--- src/rtl/soft_mute.sv ---
// Click-free mute stage: ramps a linear gain between 0 and unity, one step per
// sample, whenever the mute request changes. Output is registered (1-cycle latency).
//
// state    | meaning
// ---------+-----------------------------------------------
// MUTED    | gain held at 0, waiting for unmute request
// FADE_IN  | gain rising one code per sample
// UNMUTED  | gain held at unity, output is input delayed
// FADE_OUT | gain falling one code per sample
module soft_mute #(
    parameter int RAMP_LOG2 = 8
) (
    input  logic        clk_48,
    input  logic        reset_n,
    input  logic        mute,
    input  logic [15:0] muteIn,
    output logic [15:0] muteOut,
    output logic        muted,
    output logic        ramping
);

    localparam int MAX_GAIN = 2 ** RAMP_LOG2;
    localparam int G_W      = RAMP_LOG2 + 1;
    localparam int PROD_W   = 17 + RAMP_LOG2;

    localparam logic [G_W-1:0] G_ZERO = '0;
    localparam logic [G_W-1:0] G_ONE  = G_W'(1);
    localparam logic [G_W-1:0] G_MAX  = G_W'(MAX_GAIN);

    typedef enum logic [1:0] {
        MUTED    = 2'd0,
        FADE_IN  = 2'd1,
        UNMUTED  = 2'd2,
        FADE_OUT = 2'd3
    } state_t;

    state_t         state_q, state_d;
    logic [G_W-1:0] gain_q, gain_d;

    logic signed [PROD_W-1:0] sample_ext;
    logic signed [PROD_W-1:0] gain_ext;
    logic signed [PROD_W-1:0] product;
    logic                     unused_prod_bits;

    always_ff @(posedge clk_48 or negedge reset_n) begin
        if (!reset_n) begin
            state_q <= MUTED;
            gain_q  <= G_ZERO;
        end else begin
            state_q <= state_d;
            gain_q  <= gain_d;
        end
    end

    // Magnitude compares (>= / <=) keep g inside 0..MAX_GAIN even when a
    // reversal lands a fade at its end point instead of one step short of it.
    always_comb begin
        state_d = state_q;
        gain_d  = gain_q;
        case (state_q)
            MUTED: begin
                if (!mute) begin
                    state_d = FADE_IN;
                    gain_d  = G_ONE;
                end else begin
                    gain_d  = G_ZERO;
                end
            end
            FADE_IN: begin
                if (mute) begin
                    state_d = FADE_OUT;
                    gain_d  = gain_q - G_ONE;
                end else if (gain_q >= G_MAX - G_ONE) begin
                    state_d = UNMUTED;
                    gain_d  = G_MAX;
                end else begin
                    gain_d  = gain_q + G_ONE;
                end
            end
            UNMUTED: begin
                if (mute) begin
                    state_d = FADE_OUT;
                    gain_d  = G_MAX - G_ONE;
                end else begin
                    gain_d  = G_MAX;
                end
            end
            FADE_OUT: begin
                if (!mute) begin
                    state_d = FADE_IN;
                    gain_d  = gain_q + G_ONE;
                end else if (gain_q <= G_ONE) begin
                    state_d = MUTED;
                    gain_d  = G_ZERO;
                end else begin
                    gain_d  = gain_q - G_ONE;
                end
            end
            default: begin
                state_d = MUTED;
                gain_d  = G_ZERO;
            end
        endcase
    end

    // Selecting bits above RAMP_LOG2 of the two's-complement product is an
    // arithmetic shift that floors toward -inf; g <= MAX_GAIN keeps it in 16 bits.
    assign sample_ext = {{(PROD_W - 16){muteIn[15]}}, muteIn};
    assign gain_ext   = {{(PROD_W - G_W){1'b0}}, gain_q};
    assign product    = sample_ext * gain_ext;

    assign unused_prod_bits = ^{product[PROD_W-1], product[RAMP_LOG2-1:0]};

    always_ff @(posedge clk_48 or negedge reset_n) begin
        if (!reset_n) begin
            muteOut <= '0;
        end else begin
            muteOut <= product[RAMP_LOG2 +: 16];
        end
    end

    assign muted   = (gain_q == G_ZERO);
    assign ramping = (state_q == FADE_IN) || (state_q == FADE_OUT);

endmodule
--- config.mk ---
export PLATFORM = asap7
export DESIGN_NAME = soft_mute
export DESIGN_NICKNAME = d
export VERILOG_FILES = /design/src/rtl/soft_mute.sv
export SDC_FILE = /design/constraint.sdc
export NUM_CORES = 1
export LEC_CHECK = 0
export BUFFER_PORTS_ARGS = -buffer_cell BUFx2_ASAP7_75t_R
export CORE_ASPECT_RATIO = 0.7
export CORE_MARGIN = 1.2
export CORE_UTILIZATION = 60
export CORNER = TC
export CTS_CLUSTER_SIZE = 10
export DETAILED_ROUTE_END_ITERATION = 6
export PLACE_DENSITY = 0.8
export RECOVER_POWER = 100
export SLEW_MARGIN = 40
export SYNTH_ARGS = -nofsm -noshare
export SYNTH_HDL_FRONTEND = slang
export SYNTH_SLANG_ARGS = --single-unit
--- constraint.sdc ---
# times in ps, capacitances in fF
create_clock -name clk_48 -period 930 [get_ports clk_48]
set_input_delay 46.5 -clock clk_48 [delete_from_list [all_inputs] [get_ports clk_48]]
set_output_delay 46.5 -clock clk_48 [all_outputs]
set_load 2 [all_outputs]
==> impl_metrics.py, run 1 <==
metrics = {
    "synthesis": {
        "yosysTopAreaCell": "FAx1",
        "netlist.area_leader.share": 0.221,
        "yosysUniqueCellTypes": 43,
        "ys_seq_elements": 27,
        "syn_area_per_cell_sq_um": 0.112,
        "synthCells": 847,
        "syn-cell-area_sq_um": 95.1,
        "ys_seq_area_frac": 0.108,
        "ys_warn_count": 1,
        "synth_area_leaders": "FAx1 (22%), AND2x2 (12%), DFFASRHQNx1 (11%)",
        "ys.flop_type": "DFFASRHQNx1",
        "async_flop_share": 1.00,
    },
    "sta": {
        "setup_violations": 0,
        "hold_viol_final": 0,
        "min_period_ps": 858,
        "finClkSkew_ps": 5.02,
        "fin_tns_setup_ps": 0,
        "fmax_mhz": 1170,
        "drv_slew": 0,
        "tightest_slew_ps": 166,
        "relSlewSlack": 0.482,
        "rsz0062_at_grt": "false",
        "min_period_over_period": 0.923,
    },
    "drt": {
        "dr.pass1.iters": 4,
        "post_drt_wl_per_cell_um": 1.75,
        "drc_errors": 0,
        "ant_nets": 0,
        "first_iter_violations": 183,
        "wl_um": 1670,
        "via_per_inst": 6.78,
        "routed-via-count": 6468,
    },
    "critical_path": {
        "crit_slowest_cell": "DFFASRHQNx1",
        "arrival_ps": 911,
        "crit_path_end_kind": "flip-flop",
        "cp_slowest_stage_delay_ps": 91,
        "crit_fanout": 15,
        "worst-setup-path-type": "reg -> reg",
        "path_cells": "INVx1 > NAND2x1 > FAx1 > FAx1 > INVx1 > FAx1 > INVx1 > FAx1 > INVx1 > FAx1 > NOR2x1 > MAJx2 > MAJx2 > MAJx2 > AO21x1 > MAJx2 > MAJx2 > INVx1 > OA211x2 > AOI21x1 > OA211x2",
        "crit_required_ps": 982,
        "startpoint_type": "flip-flop",
    },
    "floorplan": {
        "die_w_um": 17.4,
        "start_util": 0.620,
        "num_io_pins": 37,
        "fp.coreArea_sq_um": 153,
        "die_y_um": 12.9,
        "rows": 38,
        "dieArea_sq_um": 226,
    },
    "cells_and_area": {
        "final_common_cell": "INVx1",
        "antenna_cells": 0,
        "fin_nets": 1001,
        "syn2layout_area_growth_pct": 3.80,
        "layout_common_cells": "INVx1 (193), AND2x2 (130), FAx1 (103)",
        "final_area_sq_um": 98.7,
        "drive_above_1_share": 0.384,
    },
    "grt": {
        "grt_util_all_layers": 0.0947,
        "grt_pass1_vias": 5962,
        "grt_max_degree": 28,
        "grt_pass1_wl_um": 2850,
        "gr-total-overflow": 0,
    },
    "outcome": {
        "outcome": "finished clean",
    },
    "cts": {
        "cts-root-buf": "BUFx4",
        "clk_pin_slew_ps": 31,
        "clk_latency_ps": 58,
        "cts_tree": "done",
        "htreeDepth": 1,
        "cts_max_path_buffers": 2,
        "post-cts-setup-buffer-count": 0,
        "cts_made_buffers": 3,
        "post_cts_resized": 0,
        "clock_sinks": 27,
        "cts-hold-fix-buffers": 0,
    },
    "placed_design": {
        "port_buffers": 36,
        "dp_hpwl_um": 1400,
        "gp_congestion": 0.561,
        "placed_area_sq_um": 98.3,
    },
    "run": {
        "drv_cap": 0,
    },
    "hold_path": {
        "hp-class": "in -> async",
    },
}
-- routing by layer --
layer	routed length [um]	global-route usage	vias to the layer above
M7	0	0	-
M6	0	0	0
M5	17	0.00773	0
M4	192	0.0200	22
M3	802	0.184	409
M2	656	0.249	3663
M1	-	-	2374
-- final timing paths --
kind | end | slack (ps) | cells after the start | from
max | muteOut[14] | 72 | 21 | gain_q[6]
max in group asynchronous | muteOut[0] | 896 | 1 | reset_n
min | muteOut[6] | 6 | 1 | reset_n
max reg2reg | muteOut[14] | 72 | 21 | gain_q[6]
min in group clk_48 | gain_q[7] | 48 | 3 | mute
min reg2reg | state_q[0] | 103 | 2 | state_q[0]
-- layout make-up --
| type | instances | area [sq um] |
|---|---|---|
| multi-input combinational | 582 | 72.9 |
| fill | 857 | 54.8 |
| sequential | 27 | 10.2 |
| inverter | 197 | 8.70 |
| timing repair buffer | 41 | 3.06 |
| tap | 76 | 2.22 |
| tie | 27 | 1.18 |
| clock buffer | 4 | 0.379 |
-- kinds of logic (layout without fill, tap and decap cells) --
group	Yosys count	in the layout	synth area share
simple gates	275	275	0.259
buf+inv	237	242	0.125
fa+ha+maj	131	131	0.260
compound gates	96	96	0.113
xor+xnor	80	80	0.135
flops	27	27	0.108
other cells	1	27	0.000460
-- Yosys cell counts, drive strengths merged, types with 2 or more instances --
library cell	count
XNOR2	58
NOR2	19
OAI21	8
MAJ	28
OR4	5
AO21	36
NAND2	44
NAND3	2
AND4	5
OR2	14
INV	197
OR3	12
AOI22	3
BUF	40
AO31	2
AND3	43
DFFASRHQN	27
AND2	130
XOR2	22
FA	103
OA21	13
AO221	4
OA211	17
AO32	2
AOI21	6
-- flip-flops by register name, indices dropped and copies added, names as in the netlist --
| signal | count |
|---|---|
| gain_q | 9 |
| state_q | 2 |
| muteOut | 16 |
-- per-stage QoR --
stage,worst slack (ps),hold WS [ps],cells,utilization
final,71.6,6.41,954,0.643
after global routing,28.8,6.74,954,0.643
after CTS,72.9,7.19,954,0.643
after global placement,91.7,72.0,950,0.641
after floorplan,121,25.3,873,-
after detailed placement,79.7,72.3,950,0.641
-- worst max-delay path: cells and delay by family (launching register included) --
kind,cells,cell delay [ps]
AO/OA/AOI/OAI,4,96
adder cells (fa/ha/maj),10,465
buffers and inverters,5,138
flip-flops,1,91
AND/OR/NAND/NOR,2,59
Power of run 1 is left out: the tool's default activity adds up to more than one toggle a clock period on the data nets, which glitch-free logic cannot reach.
==> run 2, diff against run 1 <==
CORE_ASPECT_RATIO = not set   (was 0.7)
==> run 2 against run 1 <==
Against the previous run:
- hold slack worse by 5.3 ps
- non-clock buffer count did not move
- via count down 0.60%
- core utilization fell by 0.51 points
- global-route usage shrank 0.12 points
- register-to-register slack gained 7 ps
- cell area up 0.59%
- clock skew shrank 0.11 ps
==> impl_metrics.py, run 2 (synthesized netlist as in run 1, its figures left out) <==
metrics = {
    "drt": {
        "first_iter_violations": 138,
        "dr_wl_m3_um": 912,
        "post_drt_wl_per_cell_um": 1.71,
        "routed-via-count": 6429,
        "drt-m2-wl_um": 566,
        "dr.pass1.iters": 4,
        "via_per_inst": 6.63,
        "ant_nets": 0,
        "wl_m4_um": 164,
        "drc_errors": 0,
        "wl_um": 1660,
    },
    "critical_path": {
        "reg2regPathDepth": 21,
        "cp_slowest_stage_delay_ps": 91,
        "crit_buf_inv": 5,
        "path_cells": "INVx1 > NAND2x1 > FAx1 > FAx1 > INVx1 > FAx1 > INVx1 > FAx1 > INVx1 > FAx1 > NOR2x1 > MAJx2 > MAJx2 > MAJx2 > AO21x1 > MAJx2 > MAJx2 > INVx1 > OA211x2 > AOI21x1 > OA211x2",
        "arrival_ps": 911,
        "r2r_end": "muteOut[14]",
        "crit_required_ps": 989,
        "r2r-start": "gain_q[6]",
        "crit_slowest_cell": "DFFASRHQNx1",
        "crit_fanout": 15,
        "crit_path_end_kind": "flip-flop",
        "ff2ff_setup_slack_ps": 78,
        "crit_family": "adder cells",
        "worst-setup-path-type": "reg -> reg",
        "startpoint_type": "flip-flop",
    },
    "sta": {
        "min_period_over_period": 0.916,
        "min_period_ps": 852,
        "tightest_slew_ps": 160,
        "fin_tns_setup_ps": 0,
        "relSlewSlack": 0.500,
        "drv_slew": 0,
        "rsz0062_at_grt": "false",
        "finClkSkew_ps": 4.91,
        "hold_viol_final": 0,
        "fmax_mhz": 1170,
        "setup_violations": 0,
    },
    "floorplan": {
        "die_w_um": 15.0,
        "num_io_pins": 37,
        "dieArea_sq_um": 225,
        "start_util": 0.611,
        "rows": 46,
        "fp.coreArea_sq_um": 156,
        "die_y_um": 15.0,
    },
    "run": {
        "drv_cap": 0,
    },
    "cells_and_area": {
        "final_common_cell": "INVx1",
        "layout_common_cells": "INVx1 (193), AND2x2 (130), FAx1 (103)",
        "antenna_cells": 0,
        "syn2layout_area_growth_pct": 4.42,
        "top_register": "muteOut",
        "fin_nets": 1001,
        "largest_register_ffs": 16,
        "drive_above_1_share": 0.384,
        "reg.largest.list": "muteOut: 16 flops, gain_q: 9 flops, state_q: 2 flops",
    },
    "placed_design": {
        "port_buffers": 36,
        "dp_hpwl_um": 1380,
        "gp_congestion": 0.603,
    },
    "cts": {
        "htreeDepth": 1,
        "clock_sinks": 27,
        "cts_made_buffers": 3,
        "post_cts_resized": 0,
        "cts-root-buf": "BUFx4",
        "clk_pin_slew_ps": 34,
        "clk_latency_ps": 59,
        "cts_max_path_buffers": 2,
        "cts_tree": "done",
        "post-cts-setup-buffer-count": 0,
        "cts-hold-fix-buffers": 0,
    },
    "hold_path": {
        "hp-class": "in -> async",
    },
    "grt": {
        "grt_util_all_layers": 0.0934,
        "grt_pass1_vias": 6130,
        "gr-total-overflow": 0,
        "grt_pass1_wl_um": 2840,
        "grt_max_degree": 28,
    },
    "outcome": {
        "outcome": "finished clean",
    },
}
==> run 2: cell count changes in the layout (fill, tap and decap cells not counted) <==
cell | previous run | this run
BUFx10 | 0 | 1
BUFx3 | 5 | 4
==> run 2: layout make-up <==
cell class	count	area (sq um)
inverter	197	8.70
clock buffer	4	0.510
multi-input combinational	582	72.9
fill	899	56.3
tie	27	1.18
timing repair buffer	41	3.05
tap	92	2.68
sequential	27	10.2
==> run 2: layer usage <==
metal  vias up  part of all wire  track usage
M1        2375                 -            -
M2        3677              0.34        0.211
M3         361              0.55        0.212
M4          16             0.099       0.0164
M5           0            0.0096      0.00799
M6           0                 0            0
M7           -                 0            0
==> run 2: worst max path at each step <==
stage          cells after the start          end  startpoint
4_1_cts                           21  muteOut[14]   gain_q[6]
6_report                          21  muteOut[14]   gain_q[6]
2_1_floorplan                     23  muteOut[14]   gain_q[5]
3_5_place_dp                      21  muteOut[14]   gain_q[6]
5_1_grt                           21  muteOut[14]   gain_q[6]
3_3_place_gp                      21  muteOut[14]   gain_q[6]
==> run 2: metrics by stage <==
stage               setup WS (ps)  hold WS (ps)  utilization  instances  cell area [sq um]
floorplan                     121          25.3            -        873               96.2
global placement             98.3          72.1        0.635        966               98.8
detailed placement           78.8          71.5        0.635        966               98.8
CTS                          77.2          3.04        0.638        970               99.3
global route                 32.2          2.11        0.638        970               99.3
finish                       78.5          1.08        0.638        970               99.3
Power of run 2 is left out for the same reason.
==> run 3, diff against run 2 <==
ABC_AREA = 1   (was not set)
==> run 3 against run 2 <==
Against the previous run:
- register-to-register slack gained 46 ps
- die area decreased by 1.9%
- first-iteration DRC count grew 3.6%
- synthesized cell count fell by 0.59%
- routed wire length decreased by 0.90%
- critical endpoint is now muteOut[13]
- largest cell class unchanged
==> impl_metrics.py, run 3 <==
metrics = {
    "cts": {
        "cts_made_buffers": 3,
        "cts_tree": "done",
        "htreeDepth": 1,
        "clk_latency_ps": 58,
        "cts-hold-fix-buffers": 0,
        "cts_max_path_buffers": 2,
        "clock_sinks": 27,
        "post-cts-setup-buffer-count": 0,
        "cts-root-buf": "BUFx4",
        "post_cts_resized": 0,
        "clk_pin_slew_ps": 30,
    },
    "critical_path": {
        "crit_required_ps": 972,
        "r2r_end": "muteOut[13]",
        "reg2regPathDepth": 17,
        "r2r-start": "gain_q[2]",
        "setup.worst_path.end": "muteOut[13]",
        "startpoint": "gain_q[2]",
        "crit_path_end_kind": "flip-flop",
        "startpoint_type": "flip-flop",
        "ff2ff_setup_slack_ps": 124,
        "arrival_ps": 848,
        "crit_fanout": 13,
        "worst-setup-path-type": "reg -> reg",
    },
    "synthesis": {
        "ys_seq_elements": 27,
        "syn_area_per_cell_sq_um": 0.110,
        "synth_xor_area_frac": 0.127,
        "synth_comb_area_leader": "simple AND/OR/NAND/NOR gates",
        "ys_seq_area_frac": 0.110,
        "ys_warn_count": 1,
        "synth_fa_ha_area_frac": 0.229,
        "synth_common_cells": "INVx1 (213), NOR2x1 (149), FAx1 (103)",
        "syn-cell-area_sq_um": 92.9,
        "yosysTopAreaCell": "FAx1",
        "yosysMostFrequentCell": "INVx1",
        "ys.flop_type": "DFFASRHQNx1",
        "synth-simple-area-share": 0.263,
        "netlist.area_leader.share": 0.226,
        "async_flop_share": 1.00,
        "synth_area_leaders": "FAx1 (23%), NOR2x1 (14%), DFFASRHQNx1 (11%)",
        "yosysUniqueCellTypes": 37,
        "synthCells": 842,
        "synth_compound_area_frac": 0.139,
    },
    "sta": {
        "min_period_over_period": 0.867,
        "min_period_ps": 806,
        "hold_viol_final": 0,
        "fmax_mhz": 1240,
        "tightest_slew_ps": 139,
        "drv_slew": 0,
        "finClkSkew_ps": 4.49,
        "relSlewSlack": 0.564,
        "fin_tns_setup_ps": 0,
        "rsz0062_at_grt": "false",
        "setup_violations": 0,
    },
    "floorplan": {
        "start_util": 0.619,
        "die_y_um": 14.8,
        "fp.coreArea_sq_um": 150,
        "die_w_um": 14.8,
        "rows": 45,
        "num_io_pins": 37,
        "dieArea_sq_um": 220,
    },
    "drt": {
        "wl_m4_um": 160,
        "ant_nets": 0,
        "via_per_inst": 6.51,
        "drc_errors": 0,
        "dr_wl_m3_um": 880,
        "post_drt_wl_per_cell_um": 1.67,
        "dr.pass1.iters": 4,
        "routed-via-count": 6400,
        "first_iter_violations": 143,
        "drt-m2-wl_um": 563,
        "wl_um": 1650,
    },
    "placed_design": {
        "gp_congestion": 0.600,
        "port_buffers": 36,
        "dp_hpwl_um": 1440,
    },
    "grt": {
        "grt_pass1_wl_um": 2850,
        "grt_max_degree": 28,
        "grt_pass1_vias": 6303,
        "grt_util_all_layers": 0.0951,
        "gr-total-overflow": 0,
    },
    "cells_and_area": {
        "top_register": "muteOut",
        "fin_nets": 1016,
        "regArea_sq_um": 10.2,
        "syn2layout_area_growth_pct": 5.55,
        "fin_util": 0.653,
        "final_common_cell": "INVx1",
        "layout_common_cells": "INVx1 (214), NOR2x1 (149), FAx1 (103)",
        "reg.largest.list": "muteOut: 16 flops, gain_q: 9 flops, state_q: 2 flops",
        "antenna_cells": 0,
        "fillCellCount": 878,
        "largest_register_ffs": 16,
        "multiInputGateArea_sq_um": 70.4,
        "drive_above_1_share": 0.214,
    },
    "outcome": {
        "outcome": "finished clean",
    },
    "hold_path": {
        "hp-class": "in -> async",
    },
    "run": {
        "drv_cap": 0,
    },
}
run 3: cell types whose count changed after synthesis, moves of 26 or more:
| cell | previous run | this run |
|---|---|---|
| XOR2x2 | 21 | 57 |
| MAJx2 | 28 | 2 |
| AND2x2 | 130 | 44 |
| AND3x1 | 43 | 12 |
| NOR2x1 | 19 | 149 |
| XNOR2x2 | 57 | 9 |
run 3: worst min path at each step:
| stage | cells after the start | end | slack [ps] | from |
|---|---|---|---|---|
| final | 1 | muteOut[0] | 0.9 | reset_n |
| after detailed placement | 1 | muteOut[1] | 70 | reset_n |
| after global routing | 1 | muteOut[0] | 4 | reset_n |
| after floorplan | 0 | gain_q[0] | 25 | reset_n |
| after global placement | 1 | muteOut[2] | 70 | reset_n |
| after CTS | 1 | muteOut[1] | 4 | reset_n |
run 3: cells by family after synthesis:
group                    Yosys count
AO/OA/AOI/OAI                    120
XOR/XNOR                          73
adder cells (fa/ha/maj)          105
buffers and inverters            243
flip-flops                        27
other                              1
AND/OR/NAND/NOR                  273
run 3: final cells by class:
| class | instances | share of cell area |
|---|---|---|
| Tie cell | 27 | 0.0120 |
| Sequential cell | 27 | 0.104 |
| Tap cell | 90 | 0.0268 |
| Timing Repair Buffer | 44 | 0.0337 |
| Clock buffer | 4 | 0.00386 |
| Inverter | 220 | 0.101 |
| Multi-Input combinational cell | 571 | 0.718 |
run 3: critical path: stages (launching register included):
cell and delay (ps):
DFFASRHQNx1 121, BUFx2 54, INVx1 48, NAND2x1 34, FAx1 74, FAx1 54, INVx1 20, FAx1 41
INVx1 21, FAx1 57, INVx1 19, FAx1 69, XOR2x2 53, AO21x1 27, AO21x1 25, AO221x1 26
AO21x1 20, XOR2x1 22
run 3: stage by stage:
step / cells / hold WS (ps) / area [sq um] / worst slack [ps]
after floorplan: 868 / 25.3 / 94.1 / 258
after global placement: 979 / 70.1 / 97.9 / 188
after detailed placement: 979 / 70.2 / 97.9 / 173
after CTS: 983 / 4.49 / 98.3 / 174
after global routing: 983 / 4.14 / 98.1 / 81.8
final: 983 / 0.862 / 98.1 / 124
run 3: metal layers:
layer  GRT usage  share of wire  vias to the layer above
M4        0.0163          0.097                       40
M2         0.216           0.34                     3616
M3         0.210           0.53                      397
M5        0.0146          0.020                       10
M7             0         0.0036                        -
M6             0        0.00061                       12
M1             -              -                     2325
Power of run 3 is left out for the same reason.
